==> src/rtl/seg7_pkg.sv <==
// Shared constants and types for the 4-digit 7-segment scan display.
// Glyphs are active-low, segments a..g on bits [0]..[6].
package seg7_pkg;

    localparam int DIGITS = 4;

    localparam logic [6:0] SEG_OFF = 7'h7F;

    typedef logic [1:0] digit_idx_t;

    // Index 15 is leftmost in the concatenation, index 0 rightmost.
    localparam logic [15:0][6:0] HEX_GLYPH = {
        7'b0001110,  // F
        7'b0000110,  // E
        7'b0100001,  // d
        7'b1000110,  // C
        7'b0000011,  // b
        7'b0001000,  // A
        7'b0010000,  // 9
        7'b0000000,  // 8
        7'b1111000,  // 7
        7'b0000010,  // 6
        7'b0010010,  // 5
        7'b0011001,  // 4
        7'b0110000,  // 3
        7'b0100100,  // 2
        7'b1111001,  // 1
        7'b1000000   // 0
    };

endpackage

==> src/rtl/seg7_hex_decode.sv <==
// Hex nibble to active-low 7-segment glyph decoder.
// Latency: combinational. Backpressure: none.
import seg7_pkg::*;

module seg7_hex_decode (
    input  logic [3:0] nibble,
    output logic [6:0] glyph
);

    assign glyph = HEX_GLYPH[nibble];

endmodule

==> src/rtl/seg7_scan_display.sv <==
// Time-multiplexed 4-digit common-anode 7-segment driver; SEG7_LEADING_ZERO_BLANK_EN adds leading-zero blanking.
// Latency: write reaches seg two edges after wr_en; an index change reaches the pins one edge later.
// Backpressure: none, every wr_en strobe is accepted and the last one wins.
import seg7_pkg::*;

module seg7_scan_display #(
    parameter int SCAN_DIV = 100000,
    parameter int CNT_W    = 20
) (
    input  logic              clk,
    input  logic              rst,
    input  logic              wr_en,
    input  logic [15:0]       wr_data,
    input  logic [DIGITS-1:0] wr_dp,
    input  logic [DIGITS-1:0] blank,
    output logic [DIGITS-1:0] an,
    output logic [6:0]        seg,
    output logic              dp,
    output logic              scan_tick
);

    localparam logic [CNT_W-1:0] CNT_LAST = CNT_W'(SCAN_DIV - 1);

    logic [CNT_W-1:0]  cnt;
    digit_idx_t        idx;
    logic [15:0]       data_q;
    logic [DIGITS-1:0] dp_q;
    logic [DIGITS-1:0] dark;
    logic [3:0]        cur_nibble;
    logic [6:0]        cur_glyph;
    logic              cur_dark;

    assign scan_tick = (cnt == CNT_LAST);

    always_ff @(posedge clk or negedge rst) begin
        if (!rst) begin
            cnt <= '0;
            idx <= '0;
        end else if (scan_tick) begin
            cnt <= '0;
            idx <= idx + 2'd1;
        end else begin
            cnt <= cnt + CNT_W'(1);
        end
    end

    always_ff @(posedge clk or negedge rst) begin
        if (!rst) begin
            data_q <= 16'h0000;
            dp_q   <= '0;
        end else if (wr_en) begin
            data_q <= wr_data;
            dp_q   <= wr_dp;
        end
    end

`ifdef SEG7_LEADING_ZERO_BLANK_EN
    // A digit goes dark only if it and everything to its left is zero and its dp is off.
    logic [DIGITS-1:0] auto_blank;

    always_comb begin
        auto_blank    = '0;
        auto_blank[3] = (data_q[15:12] == 4'h0) && !dp_q[3];
        auto_blank[2] = (data_q[15:8]  == 8'h00) && !dp_q[2];
        auto_blank[1] = (data_q[15:4]  == 12'h000) && !dp_q[1];
    end

    assign dark = blank | auto_blank;
`else
    assign dark = blank;
`endif

    assign cur_nibble = data_q[{idx, 2'b00} +: 4];
    assign cur_dark   = dark[idx];

    seg7_hex_decode u_dec (
        .nibble (cur_nibble),
        .glyph  (cur_glyph)
    );

    // A dark digit keeps its anode low so the slot timing stays uniform.
    always_ff @(posedge clk or negedge rst) begin
        if (!rst) begin
            an  <= '1;
            seg <= SEG_OFF;
            dp  <= 1'b1;
        end else begin
            an  <= ~(4'b0001 << idx);
            seg <= cur_dark ? SEG_OFF : cur_glyph;
            dp  <= cur_dark | ~dp_q[idx];
        end
    end

endmodule

==> config.mk <==
export PLATFORM = asap7
export DESIGN_NAME = seg7_scan_display
export DESIGN_NICKNAME = d
export VERILOG_FILES = /design/src/rtl/seg7_pkg.sv /design/src/rtl/seg7_hex_decode.sv /design/src/rtl/seg7_scan_display.sv
export SDC_FILE = /design/constraint.sdc
export NUM_CORES = 1
export LEC_CHECK = 0
export BUFFER_PORTS_ARGS = -buffer_cell BUFx2_ASAP7_75t_R
export CAP_MARGIN = 20
export CORE_MARGIN = 1
export CORE_UTILIZATION = 45
export CORNER = WC
export CTS_BUF_LIST = BUFx2_ASAP7_75t_R
export CTS_CLUSTER_DIAMETER = 15
export DETAILED_ROUTE_END_ITERATION = 8
export HOLD_SLACK_MARGIN = 2.0
export MAX_ROUTING_LAYER = M5
export PLACE_DENSITY = 0.72
export SLEW_MARGIN = 25
export SYNTH_ARGS = -nofsm -noshare
export SYNTH_HDL_FRONTEND = slang
export SYNTH_SLANG_ARGS = --single-unit
==> constraint.sdc <==
# times in ps, capacitances in fF
create_clock -name clk -period 1305 [get_ports clk]
set_input_delay 261 -clock clk [delete_from_list [all_inputs] [get_ports clk]]
set_output_delay 261 -clock clk [all_outputs]
set_load 5 [all_outputs]
==> impl_metrics.json, run 1 <==
{
  "outcome": "finished clean",
  "rows": 34,
  "drtAntennaViolNets": 0,
  "drc": 0,
  "combinationalPowerShare_pct": 20.4,
  "postCtsSetupBuffers": 0,
  "final_util_pct": 54.85,
  "synth_area_sq_um": 39.66,
  "port_buffers": 39,
  "clock_power_share_pct": 28.6,
  "synth_warnings": 1,
  "htree_levels": 2,
  "hold_ws_ps": 91.05,
  "synthTopCellsByArea": "DFFASRHQNx1 (52%), XOR2x2 (4.4%), NAND2x1 (4.4%), AO21x1 (4.2%), NOR2x1 (4.0%)",
  "dieArea_sq_um": 129.7,
  "grt_pass1_vias": 2355,
  "first_pass_iters": 2,
  "wl_m3_um": 279,
  "post_layout_nonfiller_instances": 410,
  "max_freq_mhz": 1322,
  "synth_top_area_share_pct": 51.62,
  "yosysSeqAreaShare_pct": 51.62,
  "cts_buffer_depth": 2,
  "ys_ff_latch": 54,
  "finalWeightedCongestion": 0.6280,
  "syn_area_per_cell_sq_um": 0.1580,
  "insertion_delay_ps": 90,
  "syn2layout_area_growth_pct": 18.60,
  "wire_per_inst_um": 1.473,
  "setup_tns_ps": 0,
  "p_per_area_nw_per_um2": 1282,
  "maxSlewViolCount": 0,
  "setup_violations": 0,
  "worst_hold_path_type": "reg -> reg",
  "cts_buffers": 5,
  "final_cell_mix": "DFFASRHQNx1 (54), TIEHIx1 (54), BUFx2 (44)",
  "grt_pass1_wl_mm": 1.022,
  "p_sw_share_pct": 34.10,
  "skew_ps": 10.34,
  "diodes": 0,
  "clk_pin_slew_ps": 79,
  "crit_arrival_ps": 495,
  "fill_cells": 434,
  "setup.worst_path.end_class": "output port",
  "p_switching_mw": 0.02056,
  "grt_max_degree": 55,
  "worst_slack_ps": 548.8,
  "period_minus_slack_ps": 756.2,
  "overflow": 0,
  "ir_drop_mv": 0.6661,
  "ys_types": 27,
  "cts_sinks": 54,
  "hpwl_um": 447.4,
  "tightest_slew_ps": 209.4,
  "m4WireLength_um": 39,
  "drtIter0Drc": 110,
  "die_h_um": 11.39,
  "die_x_um": 11.39,
  "hold_viol": 0,
  "nNetsFinal": 368,
  "io_pins": 40,
  "p_int_mw": 0.03931,
  "rsz0062_at_grt": "no",
  "syn_inst": 251,
  "grtUsageTotal_pct": 7.953,
  "ctsHoldBuffers": 0,
  "maxCapViolCount": 0,
  "cp.required_ps": 1044,
  "setup.worst_path.start_class": "flip-flop",
  "pre_cts_ws_ps": 666.8,
  "core-area_sq_um": 85.76,
  "cts_tree": "done",
  "crit_type": "reg -> out",
  "root_buffer": "BUFx2",
  "dpl.cell_count": 402,
  "start_util_pct": 46.24,
  "synth_area_leader_cell": "DFFASRHQNx1",
  "critical_path.max_fanout": 6,
  "via_count": 2465,
  "drt_wl_total_um": 604,
  "wl_m2_um": 266,
  "power_frac_seq_pct": 51.0,
  "ctsResizeCount": 0,
  "drive_gt1_share_pct": 30.99,
  "slew_headroom_pct": 34.57,
  "vias_per_cell": 6.012,
  "cellLeakagePower_nw": 420.2,
  "timing.final.crit_share_pct": 57.95
}
-- flip-flops by register name, summed over array words and instances (netlist names) --
| register | count |
|---|---|
| seg | 7 |
| dp | 1 |
| cnt | 20 |
| an | 4 |
| data_q | 16 |
| idx | 2 |
| dp_q | 4 |
-- critical path: stages, from the launching register on --
cell and delay [ps]:
DFFASRHQNx1 133, OR5x1 106, INVx1 37, AND5x1 75, BUFx2 52
-- area by class of cell --
class	count	area, sq um	share of cell area, %
tie	54	2.362	5.022
multi-input combinational	161	17.32	36.83
clock inverter	3	0.4957	1.054
clock buffer	5	0.3645	0.7750
timing repair buffer	40	2.945	6.262
sequential	54	20.47	43.52
inverter	25	1.094	2.325
tap	68	1.983	4.216
-- routing by layer --
layer | vias to the layer above | share of wire (%) | track usage (%)
M2 | 1364 | 44 | 15.21
M4 | 20 | 6.5 | 1.629
M3 | 108 | 46 | 11.29
M1 | 973 | - | -
M7 | - | 0 | -
M6 | 0 | 0 | -
M5 | 0 | 3.1 | 1.987
-- stage by stage --
stage               instance area [sq um]  power (mW)
finish                              47.04     0.06029
global route                        47.04     0.06253
CTS                                 47.04     0.06073
detailed placement                  46.17     0.04393
global placement                    46.16     0.04376
floorplan                           41.98     0.04084
-- synthesized netlist by cell type --
| cell type | count |
|---|---|
| AND2x2 | 16 |
| AND3x1 | 10 |
| AND4x1 | 10 |
| AND5x1 | 2 |
| AO211x2 | 6 |
| AO21x1 | 19 |
| AO221x1 | 2 |
| AO31x2 | 1 |
| AOI22x1 | 1 |
| BUFx2 | 10 |
| DFFASRHQNx1 | 54 |
| INVx1 | 25 |
| MAJx2 | 1 |
| NAND2x1 | 20 |
| NAND3x1 | 1 |
| NOR2x1 | 18 |
| OA211x2 | 9 |
| OA21x2 | 3 |
| OAI21x1 | 4 |
| OAI22x1 | 1 |
| OR2x2 | 7 |
| OR3x1 | 8 |
| OR4x1 | 4 |
| OR5x1 | 3 |
| TIEHIx1 | 1 |
| XNOR2x2 | 4 |
| XOR2x2 | 11 |
-- worst paths after layout --
path / start / endpoint / slack, ps / cells past startpoint
worst max-delay path: cnt[0] / scan_tick / 549 / 4
worst min-delay path: cnt[0] / cnt[0] / 91 / 0
worst max register to register: cnt[0] / cnt[19] / 747 / 5
worst min register to register: cnt[0] / cnt[0] / 91 / 0
max in group asynchronous: rst / an[1] / 1004 / 1
min in group asynchronous: rst / cnt[18] / 194 / 1
-- power groups by stage --
stage | clock network, mW | logic (mW) | registers [mW]
CTS | 0.0177 | 0.0123 | 0.0308
finish | 0.0172 | 0.0123 | 0.0308
global route | 0.0187 | 0.0129 | 0.0309
floorplan | 0 | 0.00934 | 0.0315
detailed placement | 0 | 0.0123 | 0.0317
global placement | 0 | 0.0121 | 0.0317
-- cell families (layout without fill, tap and decap cells) --
kind of cell,Yosys count,in the layout,share of synthesized area (%)
DFF,54,54,51.62
xor gates and xnor gates,15,15,6.066
AOI/OAI and AO/OA,46,46,14.38
and+or+nand+nor,99,99,22.90
other,1,54,0.1103
buffers and inverters,35,73,4.596
adders and majority gates,1,1,0.3309
Power figures use the tool's default switching activity.
==> run 2: changes to the inputs <==
- ABC_AREA: unset -> 1
- clock period: 1305 -> 757 ps (I/O delays scaled with it)
==> impl_metrics.json, run 2 <==
{
  "outcome": "finished clean",
  "final_cell_mix": "NOR2x1 (56), DFFASRHQNx1 (54), TIEHIx1 (54)",
  "io_pins": 40,
  "maxSlewViolCount": 0,
  "cts_sinks": 54,
  "period_minus_slack_ps": 605.4,
  "crit_type": "reg -> out",
  "synth-compound-area-share_pct": 14.70,
  "die_x_um": 12.27,
  "slew_headroom_pct": 38.29,
  "crit_chain": "NOR2x1 > AND3x2 > AND2x2 > NAND2x1 > NOR2x1 > BUFx2",
  "start_util_pct": 46.59,
  "critical_path.max_fanout": 7,
  "reg2reg_slack_ps": 224,
  "max_freq_mhz": 1652,
  "drc": 0,
  "setup.worst_path.start_class": "flip-flop",
  "synth_area_sq_um": 47.50,
  "synth-async-reset-ratio_pct": 100.0,
  "grt_pass1_vias": 2805,
  "synth_most_common_cell": "NOR2x1",
  "ys_types": 30,
  "ctsResizeCount": 0,
  "drt_wl_total_um": 743,
  "ys_ff_latch": 54,
  "yosysSeqAreaShare_pct": 43.09,
  "clk_pin_slew_ps": 69,
  "worst_slack_ps": 151.6,
  "hold_viol": 0,
  "ctsHoldBuffers": 0,
  "grtUsageTotal_pct": 8.383,
  "regMostFlops": "cnt",
  "synth_xor_area_share_pct": 4.052,
  "maxCapViolCount": 0,
  "r2r_end": "seg[0]",
  "skew_ps": 9.812,
  "final_util_pct": 53.41,
  "postCtsSetupBuffers": 0,
  "layout_commonest_cell": "NOR2x1",
  "htree_levels": 2,
  "drtIter0Drc": 78,
  "setup_tns_ps": 0,
  "port_buffers": 39,
  "largest_register_ffs": 20,
  "fill_cells": 579,
  "syn_inst": 340,
  "synth_top_area_share_pct": 43.09,
  "p_per_area_nw_per_um2": 1920,
  "critPathBufInv": 1,
  "top_regs": "cnt (20), data_q (16), seg (7)",
  "critPathMostFrequentCell": "NOR2x1",
  "ir_drop_mv": 0.9457,
  "worst_hold_path_type": "in -> async",
  "syn_area_per_cell_sq_um": 0.1397,
  "via_count": 2948,
  "die_h_um": 12.27,
  "grt_max_degree": 41,
  "drive_gt1_share_pct": 24.77,
  "power.total_mw": 0.1045,
  "nNetsFinal": 462,
  "finalWeightedCongestion": 0.6206,
  "synth_warnings": 1,
  "insertion_delay_ps": 87,
  "hpwl_um": 589.5,
  "timing.final.crit_share_pct": 79.98,
  "critPathMaxStageDelay_ps": 122,
  "ff2ff_path_depth": 8,
  "rows": 37,
  "drtAntennaViolNets": 0,
  "cts_buffers": 5,
  "cellLeakagePower_nw": 511.0,
  "rsz0062_at_grt": "no",
  "cts_tree": "done",
  "synth_area_leader_cell": "DFFASRHQNx1",
  "synth_fa_ha_area_share_pct": 0,
  "root_buffer": "BUFx2",
  "vias_per_cell": 5.780,
  "crit_family": "simple AND/OR/NAND/NOR gates",
  "r2r_start": "idx[1]",
  "core-area_sq_um": 102.0,
  "overflow": 0,
  "syn2layout_area_growth_pct": 14.64,
  "design_area_sq_um": 54.46,
  "tightest_slew_ps": 197.5,
  "dieArea_sq_um": 150.7,
  "cts_buffer_depth": 2,
  "grt_pass1_wl_mm": 1.265,
  "pre_cts_ws_ps": 234.6,
  "ys_top_cells_by_count": "NOR2x1 (56), DFFASRHQNx1 (54), INVx1 (49), AO21x1 (30), NAND2x1 (22)",
  "wire_per_inst_um": 1.457,
  "crit_arrival_ps": 454,
  "synth-simple-area-share_pct": 29.83,
  "setup_violations": 0,
  "first_pass_iters": 3,
  "synthTopCellsByArea": "DFFASRHQNx1 (43%), NOR2x1 (10%), AO21x1 (5.5%), INVx1 (4.5%), NAND2x1 (4.1%)",
  "synth_comb_area_leader": "simple AND/OR/NAND/NOR gates",
  "placed_cell_area_sq_um": 53.70,
  "synth_ff_type": "DFFASRHQNx1",
  "diodes": 0,
  "setup.worst_path.end_class": "output port",
  "critPathSlowestCell": "DFFASRHQNx1",
  "cp.required_ps": 606
}
[run 2: changes by cell type after synthesis, sizes merged, moves of 4 or more]
cell,previous run,this run
AND2,16,8
AND3,10,19
OA211,9,0
AO21,19,31
OAI21,4,16
AO211,6,0
NOR2,18,68
AOI21,0,15
AND4,10,6
INV,25,53
OR3,8,2
OR2,7,1
NAND2,20,34
[run 2: how the worst max path moves through the flow]
stage	endpoint	cells after the start	from	slack, ps
floorplan	scan_tick	5	cnt[0]	293
global placement	seg[3]	9	idx[0]	241
detailed placement	seg[3]	9	idx[0]	235
CTS	scan_tick	6	cnt[0]	144
global route	scan_tick	6	cnt[0]	127
finish	scan_tick	6	cnt[0]	152
[run 2: stage by stage]
step           hold WS (ps)  std cells
6_report              76.16        510
5_1_grt               65.72        510
4_1_cts               74.32        508
3_5_place_dp          84.36        500
3_3_place_gp          81.74        500
2_1_floorplan         79.36        393
[run 2: logic make-up (layout without fill, tap and decap cells)]
| logic type | after synthesis | in the layout |
|---|---|---|
| AOI/OAI and AO/OA | 67 | 67 |
| xor gates and xnor gates | 12 | 12 |
| buffers and inverters | 63 | 106 |
| DFF | 54 | 54 |
| other | 1 | 54 |
| and+or+nand+nor | 143 | 143 |
[run 2: final cells by class]
cell class                 instances  area [sq um]  area share (%)
sequential                        54         20.47           37.59
tie                               54         2.362           4.337
clock inverter                     2        0.1166          0.2142
inverter                          53         2.391           4.391
clock buffer                       6        0.4374          0.8032
timing repair buffer              45         3.441           6.319
tap                               74         2.158           3.963
multi-input combinational        222         23.08           42.38
[run 2: per-layer routing]
layer | part of all wire, % | wire [um] | track usage (%) | vias to the layer above
M7 | 0 | 0 | - | -
M6 | 0 | 0 | - | 0
M5 | 2.4 | 18 | 1.732 | 0
M4 | 7.7 | 57 | 1.755 | 19
M3 | 45 | 337 | 11.61 | 125
M2 | 44 | 330 | 16.62 | 1599
M1 | - | - | - | 1205
[run 2: report_power, final]
| part | switching (mW) | total (mW) | internal [mW] |
|---|---|---|---|
| logic | 0.0149 | 0.0245 | 0.00920 |
| clock network | 0.0193 | 0.0262 | 0.00692 |
| registers | 0.00278 | 0.0539 | 0.0510 |
| total | 0.0369 | 0.105 | 0.0671 |
==> run 3: changes to the inputs <==
- PLACE_DENSITY: 0.72 -> 0.74
- clock period: 757 -> 540 ps (I/O delays scaled with it)
==> impl_metrics.json, run 3 (synthesized netlist as in run 2, its figures left out) <==
{
  "multi_input_area_sq_um": 23.24,
  "critPathMaxStageDelay_ps": 106,
  "ir_drop_mv": 1.417,
  "dieArea_sq_um": 150.7,
  "syn2layout_area_growth_pct": 16.64,
  "ctsHoldBuffers": 0,
  "finalWeightedCongestion": 0.6172,
  "crit_arrival_ps": 405,
  "power.total_mw": 0.1480,
  "setup.worst_path.end_class": "output port",
  "core-area_sq_um": 102.0,
  "drive_gt1_share_pct": 26.58,
  "cts_tree": "done",
  "setup_violations": 0,
  "crit_type": "reg -> out",
  "clk_pin_slew_ps": 74,
  "start_util_pct": 46.59,
  "diodes": 0,
  "crit_family": "simple AND/OR/NAND/NOR gates",
  "pre_cts_ws_ps": 65.70,
  "combinationalPowerShare_pct": 23.6,
  "design_area_sq_um": 55.40,
  "htree_levels": 2,
  "gr-usage-m2_pct": 15.79,
  "critPathBufInv": 1,
  "tightest_slew_ps": 214.5,
  "slew_headroom_pct": 32.97,
  "via_count": 3032,
  "grt_util_m3_pct": 13.34,
  "nNetsFinal": 470,
  "io_pins": 40,
  "port_buffers": 39,
  "maxCapViolCount": 0,
  "maxSlewViolCount": 0,
  "grt-busiest-layer": "M2",
  "period_minus_slack_ps": 513.1,
  "worst_slack_ps": 26.95,
  "first_pass_iters": 3,
  "layout_commonest_cell": "NOR2x1",
  "grt_pass1_wl_mm": 1.326,
  "hpwl_um": 618.7,
  "root_buffer": "BUFx2",
  "gr-usage-m4_pct": 1.968,
  "p_switching_mw": 0.05376,
  "insertion_delay_ps": 90,
  "hold_ws_ps": 31.79,
  "p_int_mw": 0.09366,
  "cts_buffers": 5,
  "drt_wl_total_um": 778,
  "top_regs": "cnt (20), data_q (16), seg (7)",
  "skew_ps": 10.56,
  "rsz0062_at_grt": "no",
  "drtIter0Drc": 98,
  "cts_sinks": 54,
  "die_x_um": 12.27,
  "setup_tns_ps": 0,
  "placed_cell_area_sq_um": 54.09,
  "vias_per_cell": 5.853,
  "crit_chain": "NOR2x1 > AND3x4 > AND2x2 > NAND2x2 > NOR2x1 > BUFx3",
  "reg2reg_slack_ps": 55,
  "p_per_area_nw_per_um2": 2671,
  "grt_max_degree": 42,
  "cp.required_ps": 432,
  "grt_pass1_vias": 2967,
  "max_freq_mhz": 1949,
  "rows": 37,
  "overflow": 0,
  "largest_register_ffs": 20,
  "hold_viol": 0,
  "critPathSlowestCell": "DFFASRHQNx1",
  "regArea_sq_um": 20.47,
  "critPathMostFrequentCell": "NOR2x1",
  "die_h_um": 12.27,
  "cts_buffer_depth": 2,
  "regMostFlops": "cnt",
  "fill_cells": 541,
  "p_sw_share_pct": 36.34,
  "setup.worst_path.start_class": "flip-flop",
  "cellLeakagePower_nw": 533.5,
  "wire_per_inst_um": 1.502,
  "critical_path.max_fanout": 5,
  "drtAntennaViolNets": 0,
  "drc": 0,
  "worst_hold_path_type": "in -> reg",
  "clock_power_share_pct": 25.4,
  "power_frac_seq_pct": 51.0,
  "final_cell_mix": "NOR2x1 (56), DFFASRHQNx1 (54), TIEHIx1 (54)",
  "timing.final.crit_share_pct": 95.01,
  "grtUsageTotal_pct": 8.764,
  "outcome": "finished clean"
}
-- run 3: cell types whose count changed in the layout (fill, tap and decap cells not counted) --
cell / change
AND3x2: -1
AND3x4: +1
BUFx10: +2
BUFx2: +5
BUFx3: +1
BUFx4f: -1
BUFx5: +1
BUFx6f: -1
INVx1: -1
INVx2: +2
NAND2x1: -1
NAND2x2: +1
-- run 3: metal layers --
layer	vias to the layer above	routed length [um]
M1	1221	-
M2	1656	310
M3	137	386
M4	18	60
M5	0	20
M6	0	0
M7	-	0
-- run 3: stage by stage --
step	instances	utilization (%)
6_report	518	54.34
5_1_grt	518	54.34
4_1_cts	512	53.88
3_5_place_dp	502	53.05
3_3_place_gp	500	52.65
2_1_floorplan	393	-
-- run 3: final timing paths --
kind,cells after the start,start,end
worst min register to register,2,dp_q[2],dp_q[2]
worst max register to register,10,idx[0],seg[1]
worst min-delay path,2,wr_data[13],data_q[13]
max in group asynchronous,2,rst,data_q[5]
min in group asynchronous,1,rst,cnt[2]
worst max-delay path,6,cnt[0],scan_tick
-- run 3: area by class of cell --
cell class,count,share of cell area (%)
clock buffer,5,0.6579
inverter,53,4.342
tap,74,3.895
timing repair buffer,53,7.632
multi-input combinational,222,41.95
tie,54,4.263
clock inverter,3,0.3158
sequential,54,36.95
-- run 3: timing repair --
action / CTS / global route
pin swaps: 0 / 2
gates resized for setup: 2 / 2
cloned: 0 / 0
setup buffers: 2 / 6
setup endpoints to repair: 1 / 1
-- run 3: power by group through the flow --
stage	sequential, mW	combinational, mW	clock [mW]
finish	0.0755	0.0349	0.0376
global route	0.0759	0.0370	0.0415
CTS	0.0755	0.0351	0.0384
detailed placement	0.0776	0.0351	0
global placement	0.0776	0.0340	0
floorplan	0.0770	0.0266	0
